**config.mk**
```make
export PLATFORM = asap7
export DESIGN_NAME = shift_ser_ctrl
export DESIGN_NICKNAME = d
export VERILOG_FILES = /design/src/rtl/shift_ser_ctrl.sv
export SDC_FILE = /design/constraint.sdc
export NUM_CORES = 1
export LEC_CHECK = 0
export ABC_AREA = 1
export BUFFER_PORTS_ARGS = -buffer_cell BUFx4_ASAP7_75t_R
export CAP_MARGIN = 0
export CORE_UTILIZATION = 51
export CORNER = BC
export CTS_BUF_LIST = BUFx4_ASAP7_75t_R
export CTS_CLUSTER_DIAMETER = 10
export DETAILED_ROUTE_END_ITERATION = 8
export PLACE_DENSITY = 0.82
export SYNTH_ARGS = -nofsm -noshare
export SYNTH_HDL_FRONTEND = slang
export SYNTH_SLANG_ARGS = --single-unit
```
**constraint.sdc**
```tcl
# times in ps, capacitances in fF
create_clock -name clk -period 240 [get_ports clk]
set_input_delay 48 -clock clk [delete_from_list [all_inputs] [get_ports clk]]
set_output_delay 48 -clock clk [all_outputs]
set_load 5 [all_outputs]
```
**src/rtl/shift_ser_ctrl.sv**
```systemverilog
// Controller and deserialiser for a daisy chain of 74LV165-style PISO shift registers.
// Loads the chain, clocks it with a divided serclk and assembles the word MSB first.
module shift_ser_ctrl #(
  parameter int unsigned WIDTH      = 8,
  parameter int unsigned DIV        = 1,
  parameter bit          CONTINUOUS = 1'b0
) (
  input  logic             clk,
  input  logic             reset,
  input  logic             i_start,
  input  logic             i_ser,
  output logic             o_shld,
  output logic             o_serclk,
  output logic             o_busy,
  output logic [WIDTH-1:0] o_data,
  output logic             o_valid
);

  localparam int unsigned PW = $clog2(DIV + 1);
  localparam int unsigned BW = $clog2(WIDTH + 1);

  typedef enum logic [2:0] {
    S_IDLE  = 3'd0,
    S_LOAD  = 3'd1,
    S_SETUP = 3'd2,
    S_LOW   = 3'd3,
    S_HIGH  = 3'd4,
    S_DONE  = 3'd5
  } state_t;

  state_t           state;
  state_t           state_nxt;
  logic [PW-1:0]    phase;
  logic [BW-1:0]    bit_cnt;
  logic [WIDTH-1:0] sreg;

  logic phase_last;
  logic bit_last;
  logic timed_state;
  logic shld_nxt;
  logic serclk_nxt;
  logic busy_nxt;
  logic valid_nxt;

  assign phase_last  = (phase == PW'(DIV - 1));
  assign bit_last    = (bit_cnt == BW'(WIDTH - 1));
  assign timed_state = (state == S_LOAD) || (state == S_SETUP) ||
                       (state == S_LOW)  || (state == S_HIGH);

  // State, counters, shift register and registered outputs
  always_ff @(posedge clk) begin
    if (reset) begin
      state    <= S_IDLE;
      phase    <= '0;
      bit_cnt  <= '0;
      sreg     <= '0;
      o_shld   <= 1'b1;
      o_serclk <= 1'b1;
      o_busy   <= 1'b0;
      o_valid  <= 1'b0;
      o_data   <= '0;
    end else begin
      state <= state_nxt;

      if (timed_state && !phase_last) phase <= phase + PW'(1);
      else                            phase <= '0;

      if (state == S_LOAD)                    bit_cnt <= '0;
      else if (state == S_HIGH && phase_last) bit_cnt <= bit_cnt + BW'(1);

      // Sample at the end of the low phase, just before the chain's rising edge
      if (state == S_LOW && phase_last) sreg <= WIDTH'({sreg, i_ser});

      o_shld   <= shld_nxt;
      o_serclk <= serclk_nxt;
      o_busy   <= busy_nxt;
      o_valid  <= valid_nxt;
      if (valid_nxt) o_data <= sreg;
    end
  end

  // Next-state logic
  always_comb begin
    state_nxt = state;
    case (state)
      S_IDLE:  if (i_start || CONTINUOUS) state_nxt = S_LOAD;
      S_LOAD:  if (phase_last) state_nxt = S_SETUP;
      S_SETUP: if (phase_last) state_nxt = S_LOW;
      S_LOW:   if (phase_last) state_nxt = S_HIGH;
      S_HIGH:  if (phase_last) state_nxt = bit_last ? S_DONE : S_LOW;
      S_DONE:  state_nxt = CONTINUOUS ? S_LOAD : S_IDLE;
      default: state_nxt = S_IDLE;
    endcase
  end

  // Output decode from the upcoming state so the flops track the state register
  always_comb begin
    shld_nxt   = 1'b1;
    serclk_nxt = 1'b1;
    busy_nxt   = 1'b0;
    valid_nxt  = 1'b0;
    if (state_nxt == S_LOAD) shld_nxt   = 1'b0;
    if (state_nxt == S_LOW)  serclk_nxt = 1'b0;
    if (state_nxt != S_IDLE) busy_nxt   = 1'b1;
    if (state_nxt == S_DONE) valid_nxt  = 1'b1;
  end

endmodule
```
# After elaboration in Yosys (flattened, before gate mapping)
# Cells that the tools add are included.
totals:
  wordCells: 42
  inputBits: 4
  output_inout_bits: 12
  reg_bits: 28
op_classes:
  n_eq_ne: 8
  reduce_logical: 10
  bitwise_logic: 2
  mux: 11
  addsub: 2
ops:
  columns: ["operator", "n"]
  rows:
  - ["two-way mux 3 bit", 6]
  - ["one-hot mux 3 bit (5 select lines)", 1]
  - ["equality test 3 x 2 -> 1 bit, second input constant", 3]
  - ["equality test 3 x 1 -> 1 bit, second input constant", 2]
  - ["equality test 3 bit, second input constant", 2]
  - ["adder 4 x 1 -> 4 bit, second input constant", 1]
  - ["equality test 4 x 3 -> 1 bit, second input constant", 1]
  - ["two-way mux 1 bit", 4]
  - ["OR reduction 2 bit", 2]
  - ["logical AND 1 bit", 3]
  - ["zero test 3 bit", 1]
  - ["logical OR 1 bit", 3]
  - ["nonzero test 3 bit", 1]
  - ["NOT 1 bit", 2]
  - ["adder 1 bit, second input constant", 1]

# Logic depth before layout (Yosys ltp)
# Gate-level depths: netlist of the first run.
logic_depth:
  depth_word: 7
  mapped_depth: 9
  depth_no_buf: 7

# Least setup slack after synthesis of the first run
# Ideal clock, no wire load.
synth_timing:
  kind: "flip-flop to flip-flop"
  start: "register phase"
  end: "register o_data[0]"
  path_buffers: 1
  setup_time_ps: 15.4
  required_time_ps: 224.6
  synth_period_minus_slack_ps: 196.9
  setup_slack_ps: 43.1
  stages_incl_launch_ff: 9
  arrival_ps: 181.5
  path_cell_list: "DFFHQNx1 -> INVx4 -> NOR2x2 -> NAND3x2 -> OAI21x1 -> NAND2x2 -> BUFx6f -> OAI21x1 -> NOR2x2"
synth_via:
  elab_chain_len: 4
  word_cells_on_any_way: 7
  classes_between: "eq/ne (1); mux (6)"
synth_rtl:
  columns: ["item", "line_no", "text"]
  rows:
  - ["start, declared", "33", "logic [PW-1:0] phase;"]
  - ["start signal, assigned", "65", "if (timed_state && !phase_last) phase <= phase + PW'(1);"]
  - ["two-way mux 3 bit (on tied branches)", null, null]
  - ["one-hot mux 3 bit (5 select lines) (*)", "85", "case (state)"]
  - ["equality test 3 bit (*)", "105", "if (state_nxt == S_DONE) valid_nxt = 1'b1;"]
  - ["two-way mux 1 bit (*)", "105", null]
  - ["end signal, assigned", "78", "if (valid_nxt) o_data <= sreg;"]
  - ["end, declared", "15", "output logic [WIDTH-1:0] o_data,"]
# Every way passes the cells marked *; elsewhere a longest branch is shown, timed or not.
# A chain may end at the register's enable or synchronous reset.

# Final worst setup path of the first run
layout_timing:
  start: "register state[0]"
  end: "register o_data[5]"
layout_via:
  elab_chain_len: 4
  word_cells_on_any_way: 13
  classes_between: "eq/ne (5); mux (7); reduce/logical (1)"
layout_rtl:
  columns: ["item", "line_no", "text"]
  rows:
  - ["start, declared", "31", "state_t state;"]
  - ["start signal, assigned", "63", "state <= state_nxt;"]
  - ["equality test 3 bit, or another cell as far along", "85", null]
  - ["one-hot mux 3 bit (5 select lines) (*)", "85", null]
  - ["equality test 3 bit (*)", "105", null]
  - ["two-way mux 1 bit (*)", "105", null]
# Marked as above.

==> summary.md, run 1 <==
| Metric | Value |
|---|---|
| Critical-path maximum fanout | `17` |
| Io pins | `16` |
| FF+latch area | `8.16 um^2` |
| FILL cells | `195` |
| R2r endpoint | `o_data[5]` |
| Iteration-0 DRC Markers | `15` |
| M2 Routed Length | `103 um` |
| CTS Root Buffer Type | `BUFx4` |
| Psw | `0.0925 mW` |
| Final antenna-violating net count | `0` |
| # diodes | `0` |
| Worst-Skew Late Latency | `40 ps` |
| Worst EP arrival | `237 ps` |
| Yosys top cell by area | `DFFHQNx1` |
| Fin crit period | `204 ps` |
| Htree depth | `1` |
| Synthesized Nets | `157` |
| Core Rows | `22` |
| Pwr Density | `14700 nW/um^2` |
| Internal reg-to-reg setup slack | `36 ps` |
| Area share of the largest cell type after synthesis | `0.419` |
| FF+latch count, synth | `28` |
| PortBufs | `15` |
| Area occupied by multi-input gates | `9.39 um^2` |
| Residual DRC | `0` |
| Final Hold Viols | `0` |
| Chip Height | `8.18 um` |
| Vias in the first global route | `1119` |
| Vias post-DR | `1116` |
| CP endpoint kind | `flop` |
| Worst-margin pin slew | `60.6 ps` |
| # Max-Cap Violations | `0` |
| Relative max-transition margin | `0.811` |
| WS Path Type | `reg -> reg` |
| Clock network power share | `0.260` |
| WP data required | `274 ps` |
| M4 routed WL | `13 um` |
| Sw frac | `0.280` |
| Critical path capture point | `o_data[5]` |
| Gr usage total | `0.0509` |
| Pin count of the biggest net entering global routing | `19` |
| Period utilisation layout | `0.848` |
| GP Congestion | `0.470` |
| R2R depth | `7` |
| Logic pwr share | `0.169` |
| Post-Synthesis Cells | `153` |
| HP Class | `in -> reg` |
| Max clock buf depth | `2` |
| Ratio of cells with drive above 1 in the final layout | `0.322` |
| Total gr overflow | `0` |
| First-pass GRT wire length | `449 um` |
| Post-CTS setup buffers | `0` |
| Lkg Pwr | `13.9 nW` |
| Die width | `8.18 um` |
| Setup crit start | `state[0]` |
| Seq pwr share | `0.571` |
| Starting Density | `0.537` |
| Yosys warning total | `1` |
| Clock slew at reported path FFs | `22 ps` |
| Startpoint type of the worst setup path | `flop` |
| Worst Skew | `1.84 ps` |
| Detailed Route WL | `254 um` |
| # hold bufs at CTS | `0` |
| Area growth syn-to-layout | `15.6%` |
| Post-CTS sizing | `0` |
| Clk sinks | `28` |
| Area contributors post-synth | `DFFHQNx1 (42%), NAND2x1 (9.9%), OAI21x1 (7.8%)` |
| Max Slew Vio Count | `0` |
| Nets@finish | `176` |
| First-pass detailed-route iteration total | `4` |
| CTS buffer count | `3` |
| Final Hold Slack | `16.9 ps` |
| Internal | `0.237 mW` |
| Max Fclk | `4.91 GHz` |
| M3 wire len | `130 um` |
| Netlist Area Pre-Place | `19.5 um^2` |
| Hold path start | `reset` |
| Final setup fails | `0` |
| DR WL/cell | `1.18 um` |
| Post-synthesis cell type count | `24` |
| Syn Area/Cell | `0.127 um^2` |
| Die area | `66.9 um^2` |
| Reg-to-reg startpoint | `state[0]` |
| Status | `completed` |
| Post-synthesis sequential area ratio | `0.419` |
| Maximum vdd drop | `0.00428 V` |
| CTS tree | `built` |
| Via density | `5.19` |
| RSZ-0062 raised after global routing | `false` |
| Setup TNS | `0 ps` |
| Hpwl dp | `210 um` |
| CORE AREA | `36.2 um^2` |
-- synth_stat cells --
cell type / number
INVx1: 30
DFFHQNx1: 28
NAND2x1: 22
OAI21x1: 13
AND2x2: 10
NOR2x1: 9
NOR2x2: 9
OA211x2: 8
AO21x1: 4
AOI21x1: 4
AND3x1: 2
OR4x1: 2
AND2x4: 1
BUFx2: 1
BUFx3: 1
BUFx4f: 1
BUFx6f: 1
INVx2: 1
INVx4: 1
NAND2x2: 1
NAND3x1: 1
NAND3x2: 1
OA21x2: 1
TIELOx1: 1
-- placed cells by master (no fill, tap or decap) --
| master | count |
|---|---|
| NAND2x1 | 22 |
| INVx3 | 1 |
| AND3x1 | 2 |
| AND2x2 | 10 |
| NOR2x2 | 9 |
| BUFx3 | 3 |
| TIELOx1 | 1 |
| INVx2 | 1 |
| AND2x4 | 1 |
| INVx4 | 1 |
| BUFx4 | 18 |
| NAND2x2 | 1 |
| AOI21x1 | 4 |
| NAND3x2 | 1 |
| OAI21x1 | 13 |
| NOR2x1 | 9 |
| OA21x2 | 1 |
| INVx1 | 30 |
| OR4x1 | 2 |
| DFFHQNx1 | 28 |
| OA211x2 | 8 |
| AO21x1 | 4 |
| NAND3x1 | 1 |
-- routing by layer --
metal  GRT usage  vias up  part of all wire
M2         0.104      579              0.41
M5        0.0195        0             0.028
M3         0.108       27              0.51
M1             -      501                 -
M6             0        0                 0
M4        0.0167        9             0.051
M7             0        -                 0
-- worst min path at each step --
stage                  to  slack (ps)  cells after the start
2_1_floorplan  bit_cnt[1]          36                      1
3_3_place_gp   bit_cnt[1]          36                      1
3_5_place_dp   bit_cnt[1]          37                      1
4_1_cts            o_busy          17                      2
5_1_grt            o_busy          16                      2
6_report           o_busy          17                      2
-- metrics by stage --
stage	cell area, um^2	std cells	power, mW	setup slack, ps	utilization
floorplan	19.5	153	0.241	43.1	-
finish	22.5	215	0.330	36.4	0.621
global placement	22.1	211	0.251	39.1	0.611
global route	22.5	215	0.338	28.5	0.621
detailed placement	22.1	211	0.252	34.8	0.611
CTS	22.5	215	0.332	38.1	0.621
-- sequential cells by signal, indices dropped and copies added (netlist names) --
| signal | flops |
|---|---|
| bit_cnt | 4 |
| o_busy | 1 |
| o_data | 8 |
| o_serclk | 1 |
| o_shld | 1 |
| o_valid | 1 |
| phase | 1 |
| sreg | 8 |
| state | 3 |
-- power groups by stage --
stage,Clock (mW),Combinational (mW),Sequential [mW]
floorplan,0,0.0458,0.195
global placement,0,0.0554,0.195
detailed placement,0,0.0560,0.196
CTS,0.0870,0.0562,0.188
global route,0.0909,0.0583,0.189
finish,0.0857,0.0557,0.188
-- logic make-up after synthesis --
logic type / share of synthesized area
AOI/OAI and AO/OA: 0.173
buffers and inverters: 0.0966
DFF: 0.419
other: 0.00225
and+or+nand+nor: 0.309
-- cell type report --
type,count,area share
tie,1,0.00194
timing repair buffer,18,0.0797
inverter,32,0.0648
clock inverter,1,0.00324
tap,44,0.0570
sequential,28,0.363
clock buffer,3,0.0136
multi-input combinational,88,0.417
-- critical path, cell delays in order, from the launching register on --
cell and delay [ps]:
DFFHQNx1 55, NAND2x1 29, NOR2x1 23, INVx2 11
OAI21x1 16, NAND2x2 34, OAI21x1 17, NOR2x2 9
(Power assumes the default switching activity.)
==> run 2, diff against run 1 <==
PLACE_DENSITY = 0.85   (was 0.82)
clock period = 181 ps   (was 240 ps; I/O delays follow)
==> summary.md, run 2 (synthesized netlist as in run 1, its figures left out) <==
| Metric | Value |
|---|---|
| M2 usage in global routing | `0.110 (+0.00670)` |
| Io pins | `16 (unchanged)` |
| Area growth syn-to-layout | `19.8%` |
| # hold bufs at CTS | `0 (unchanged)` |
| Final Hold Slack | `4.38 ps (-12.5 ps)` |
| CP endpoint kind | `flop` |
| Fin area | `23.3 um^2 (+3.7%)` |
| Relative max-transition margin | `0.861 (+0.0507)` |
| FILL cells | `201 (+3.1%)` |
| Worst-margin pin slew | `44.4 ps (-16.2 ps)` |
| RSZ-0062 raised after global routing | `true` |
| GP Congestion | `0.481 (+2.4%)` |
| R2r endpoint | `o_shld` |
| R2R depth | `8 (+1)` |
| Routing usage on M4 | `0.0192 (+0.00248)` |
| Reg-to-reg startpoint | `state[0]` |
| Period utilisation layout | `0.958 (+0.110)` |
| Final setup fails | `0 (unchanged)` |
| First-pass GRT wire length | `467 um (+4.0%)` |
| Final antenna-violating net count | `0 (unchanged)` |
| Status | `completed` |
| Biggest regs | `o_data: 8 flops, sreg: 8 flops, bit_cnt: 4 flops` |
| Worst EP arrival | `207 ps (-30 ps)` |
| Lkg Pwr | `15.0 nW (+7.8%)` |
| Worst Skew | `1.86 ps (+0.0263 ps)` |
| HP Class | `in -> reg` |
| # diodes | `0 (unchanged)` |
| Final worst-path setup slack | `7.53 ps (-28.8 ps)` |
| Nets@finish | `184 (+4.5%)` |
| Detailed Route WL | `267 um (+5.1%)` |
| CTS buffer count | `3 (unchanged)` |
| Starting Density | `0.537 (unchanged)` |
| Total gr overflow | `0 (unchanged)` |
| Die area | `66.9 um^2 (unchanged)` |
| CORE AREA | `36.2 um^2 (unchanged)` |
| Iteration-0 DRC Markers | `13 (-2)` |
| Startpoint type of the worst setup path | `flop` |
| # Max-Cap Violations | `0 (unchanged)` |
| Vias post-DR | `1204 (+7.9%)` |
| Max Slew Vio Count | `0 (unchanged)` |
| WS Path Type | `reg -> reg` |
| Chip Height | `8.18 um (unchanged)` |
| Pwr Density | `19100 nW/um^2 (+30%)` |
| Core Rows | `22 (unchanged)` |
| Pre-CTS WS | `2.11 ps (-32.7 ps)` |
| Final Hold Viols | `0 (unchanged)` |
| Tot Pwr | `0.446 mW (+35%)` |
| Pin count of the biggest net entering global routing | `19 (unchanged)` |
| Via density | `5.40 (+4.0%)` |
| Hpwl dp | `211 um (+0.33%)` |
| Critical-path maximum fanout | `4 (-13)` |
| Critical path capture point | `o_shld` |
| CTS tree | `built` |
| Fin crit period | `173 ps (-30.2 ps)` |
| Max Fclk | `5.76 GHz (+17%)` |
| Placed Area | `22.7 um^2 (+2.7%)` |
| Clock slew at reported path FFs | `22 ps (about the same)` |
| Internal reg-to-reg setup slack | `8 ps (-29 ps)` |
| M3 usage in global routing | `0.110 (+0.00240)` |
| Setup crit start | `state[0]` |
| Ratio of cells with drive above 1 in the final layout | `0.358 (+0.0359)` |
| First-pass detailed-route iteration total | `2 (-2)` |
| Clk sinks | `28 (unchanged)` |
| Max clock buf depth | `2 (unchanged)` |
| Gr usage total | `0.0537 (+0.00283)` |
| Global routing's busiest layer | `M2` |
| DR WL/cell | `1.20 um (+1.3%)` |
| CTS Root Buffer Type | `BUFx4` |
| Htree depth | `1 (unchanged)` |
| Vias in the first global route | `1158 (+3.5%)` |
| Maximum vdd drop | `0.00554 V (+30%)` |
| Die width | `8.18 um (unchanged)` |
| Commonest non-fill, non-tap cell in the layout | `INVx1` |
| Worst-Skew Late Latency | `41 ps (about the same)` |
| PortBufs | `15 (unchanged)` |
| WP data required | `215 ps (-59 ps)` |
| Commonest cells after routing, fill and taps aside | `INVx1 (30), DFFHQNx1 (27), NAND2x1 (22), BUFx4 (18), OAI21x1 (13)` |
| Residual DRC | `0 (unchanged)` |
[run 2: cell types whose count changed in the layout (fill, tap and decap cells not counted), sizes merged]
cell	previous run	this run
NAND2	23	24
BUF	21	28
[run 2: final cells by class]
cell class / count / area, um^2 / share of cell area
timing repair buffer: 25 / 2.46 / 0.106
tap: 44 / 1.28 / 0.0550
clock buffer: 3 / 0.306 / 0.0131
multi-input combinational: 89 / 9.54 / 0.408
tie: 1 / 0.0437 / 0.00187
sequential: 28 / 8.18 / 0.350
inverter: 32 / 1.46 / 0.0625
clock inverter: 1 / 0.0729 / 0.00312
[run 2: what timing repair did]
item / in CTS / in global routing
resized for setup: 0 / 1
setup endpoints to repair: 0 / 8
setup buffers: 0 / 1
[run 2: routing by layer]
| metal | up-vias | wire, um | share of wire |
|---|---|---|---|
| M7 | - | 0 | 0 |
| M6 | 0 | 0 | 0 |
| M5 | 0 | 9 | 0.034 |
| M4 | 12 | 16 | 0.060 |
| M3 | 43 | 134 | 0.50 |
| M2 | 631 | 107 | 0.40 |
| M1 | 518 | - | - |
[run 2: report_power, final]
| group | internal [mW] | switching, mW |
|---|---|---|
| logic | 0.0332 | 0.0492 |
| clock network | 0.0433 | 0.0716 |
| registers | 0.243 | 0.00556 |
| total | 0.319 | 0.126 |
[run 2: critical path: stages (launching register included)]
cell      delay [ps]
DFFHQNx1          48
NAND2x1           23
NOR2x1            12
NAND2x1           11
OAI21x1           19
BUFx3             22
NAND2x1           11
NOR2x1            11
NAND2x1            8
[run 2: per-stage QoR]
step	utilization	setup TNS [ps]	cells
global route	0.644	-0.698	223
detailed placement	0.627	0	217
finish	0.644	0	223
CTS	0.638	0	221
floorplan	-	-109	153
global placement	0.627	0	217
[run 2: worst min path at each step]
| stage | startpoint | end | slack (ps) | cells past startpoint |
|---|---|---|---|---|
| 5_1_grt | reset | o_busy | 4 | 2 |
| 3_5_place_dp | bit_cnt[1] | bit_cnt[1] | 37 | 1 |
| 2_1_floorplan | reset | o_busy | 31 | 1 |
| 3_3_place_gp | bit_cnt[1] | bit_cnt[1] | 37 | 1 |
| 6_report | reset | o_busy | 4 | 2 |
| 4_1_cts | reset | o_busy | 4 | 2 |
==> run 3, diff against run 2 <==
SETUP_SLACK_MARGIN = 10.0   (was default)
==> summary.md, run 3 (synthesized netlist as in run 1, its figures left out) <==
| Metric | Value |
|---|---|
| Final antenna-violating net count | `0 (unchanged)` |
| Pin count of the biggest net entering global routing | `19 (unchanged)` |
| Residual DRC | `0 (unchanged)` |
| Starting Density | `0.537 (unchanged)` |
| Seq pwr share | `0.549 (-0.009)` |
| Internal | `0.328 mW (+2.7%)` |
| Area growth syn-to-layout | `25.7%` |
| Commonest cells after routing, fill and taps aside | `INVx1 (28), DFFHQNx1 (25), NAND2x1 (21), BUFx3 (19), BUFx4 (18)` |
| Finished Layout Cells | `234 (+4.9%)` |
| Maximum vdd drop | `0.00490 V (-12%)` |
| Status | `completed` |
| Clock network power share | `0.251 (-0.007)` |
| Worst Skew | `2.81 ps (+0.949 ps)` |
| Die area | `66.9 um^2 (unchanged)` |
| Logic pwr share | `0.200 (+0.015)` |
| Io pins | `16 (unchanged)` |
| M4 routed WL | `16 um (unchanged)` |
| Fin crit period | `176 ps (+2.50 ps)` |
| Hpwl dp | `214 um (+1.5%)` |
| Setup crit start | `state[0]` |
| Period utilisation layout | `0.972 (+0.0138)` |
| First-pass GRT wire length | `514 um (+10%)` |
| Htree depth | `1 (unchanged)` |
| Worst-Skew Late Latency | `41 ps (about the same)` |
| Final setup fails | `0 (unchanged)` |
| Psw | `0.128 mW (+1.6%)` |
| CTS buffer count | `3 (unchanged)` |
| FILL cells | `189 (-6.0%)` |
| M3 wire len | `162 um (+21%)` |
| Critical-path maximum fanout | `8 (+4)` |
| Max Slew Vio Count | `0 (unchanged)` |
| First-pass detailed-route iteration total | `2 (unchanged)` |
| Total gr overflow | `0 (unchanged)` |
| Reg-to-reg startpoint | `state[0]` |
| Sw frac | `0.281 (-0.00223)` |
| # diodes | `0 (unchanged)` |
| Final Hold Viols | `0 (unchanged)` |
| GP Congestion | `0.483 (+0.42%)` |
| Max Fclk | `5.68 GHz (-1.4%)` |
| PortBufs | `15 (unchanged)` |
| CORE AREA | `36.2 um^2 (unchanged)` |
| # Max-Cap Violations | `0 (unchanged)` |
| Vias post-DR | `1239 (+2.9%)` |
| HP Class | `in -> reg` |
| DR WL/cell | `1.26 um (+5.3%)` |
| Tot Pwr | `0.456 mW (+2.4%)` |
| Detailed Route WL | `295 um (+10%)` |
| CTS Root Buffer Type | `BUFx4` |
| RSZ-0062 raised after global routing | `true` |
| Clk sinks | `28 (unchanged)` |
| Clock slew at reported path FFs | `23 ps (about the same)` |
| Worst EP arrival | `209 ps (+2 ps)` |
| Max clock buf depth | `2 (unchanged)` |
| Vias in the first global route | `1279 (+10%)` |
| Placed cell count | `218 (+0.46%)` |
| Pwr Density | `18600 nW/um^2 (-2.4%)` |
| # hold bufs at CTS | `0 (unchanged)` |
| M2 Routed Length | `107 um (unchanged)` |
| Core Rows | `22 (unchanged)` |
| Chip Height | `8.18 um (unchanged)` |
| Setup TNS | `0 ps (unchanged)` |
| Iteration-0 DRC Markers | `4 (-9)` |
| Via density | `5.29 (-1.9%)` |
| Relative max-transition margin | `0.867 (+0.00529)` |
| WP data required | `214 ps (about the same)` |
| Startpoint type of the worst setup path | `flop` |
| WS Path Type | `reg -> reg` |
| CTS tree | `built` |
| Worst-margin pin slew | `42.7 ps (-1.69 ps)` |
| Hold path start | `reset` |
| Lkg Pwr | `16.6 nW (+10%)` |
| Commonest non-fill, non-tap cell in the layout | `INVx1` |
| Nets@finish | `195 (+6.0%)` |
| CP endpoint kind | `flop` |
| Ratio of cells with drive above 1 in the final layout | `0.421 (+0.0635)` |
| Gr usage total | `0.0597 (+0.00597)` |
| Die width | `8.18 um (unchanged)` |
| Top sig layer | `M5` |
| Biggest regs | `o_data: 8 flops, sreg: 8 flops, bit_cnt: 4 flops` |
-- run 3: final timing paths --
| kind | endpoint | slack [ps] | cells after the start |
|---|---|---|---|
| setup / recovery | o_data[1] | 5 | 8 |
| hold / removal | o_busy | 4 | 2 |
| hold reg to reg | bit_cnt[1] | 37 | 1 |
| setup reg to reg | o_data[1] | 5 | 8 |
-- run 3: layout make-up --
cell class                      instances  area [um^2]  share of cell area
Multi-Input combinational cell         88         9.45               0.386
Sequential cell                        28         8.21               0.335
Timing Repair Buffer                   37         3.63               0.148
Inverter                               32         1.49              0.0608
Tap cell                               44         1.28              0.0524
Clock buffer                            3        0.306              0.0125
Clock inverter                          1       0.0729             0.00298
Tie cell                                1       0.0437             0.00179
-- run 3: worst max-delay path, stage by stage, from the launching register on --
cell,delay (ps)
DFFHQNx2,56
NAND2x2,17
NOR2x1,11
NAND2x1,11
OAI21x1,15
NAND2x2,16
BUFx6f,18
OAI21x1,12
NOR2x2,9
-- run 3: per-stage QoR --
| stage | utilization | worst slack [ps] | hold WS, ps | instance area [um^2] |
|---|---|---|---|---|
| floorplan | - | -12.8 | 30.9 | 19.5 |
| global placement | 0.628 | 3.99 | 36.4 | 22.8 |
| detailed placement | 0.628 | 2.48 | 37.0 | 22.8 |
| CTS | 0.666 | 9.39 | 4.19 | 24.1 |
| global route | 0.675 | 0.0703 | 3.95 | 24.5 |
| finish | 0.675 | 5.04 | 4.42 | 24.5 |
-- run 3: layer usage --
layer  vias to the layer above  track usage
M6                           0            0
M3                          40        0.133
M5                           0       0.0273
M1                         539            -
M4                          12       0.0149
M2                         648        0.114
M7                           -            0
-- run 3: power groups by stage --
stage	Clock (mW)	Combinational, mW	Sequential [mW]
after detailed placement	0	0.0808	0.259
final	0.115	0.0912	0.251
after global placement	0	0.0800	0.258
after global routing	0.123	0.0951	0.251
after floorplan	0	0.0606	0.259
after CTS	0.116	0.0872	0.250
-- run 3: what timing repair did --
| action | in CTS | in global routing |
|---|---|---|
| resized for setup | 3 | 2 |
| setup endpoints to repair | 8 | 11 |
| gates cloned | 0 | 0 |
| setup buffers | 9 | 3 |
| pin swaps | 3 | 6 |
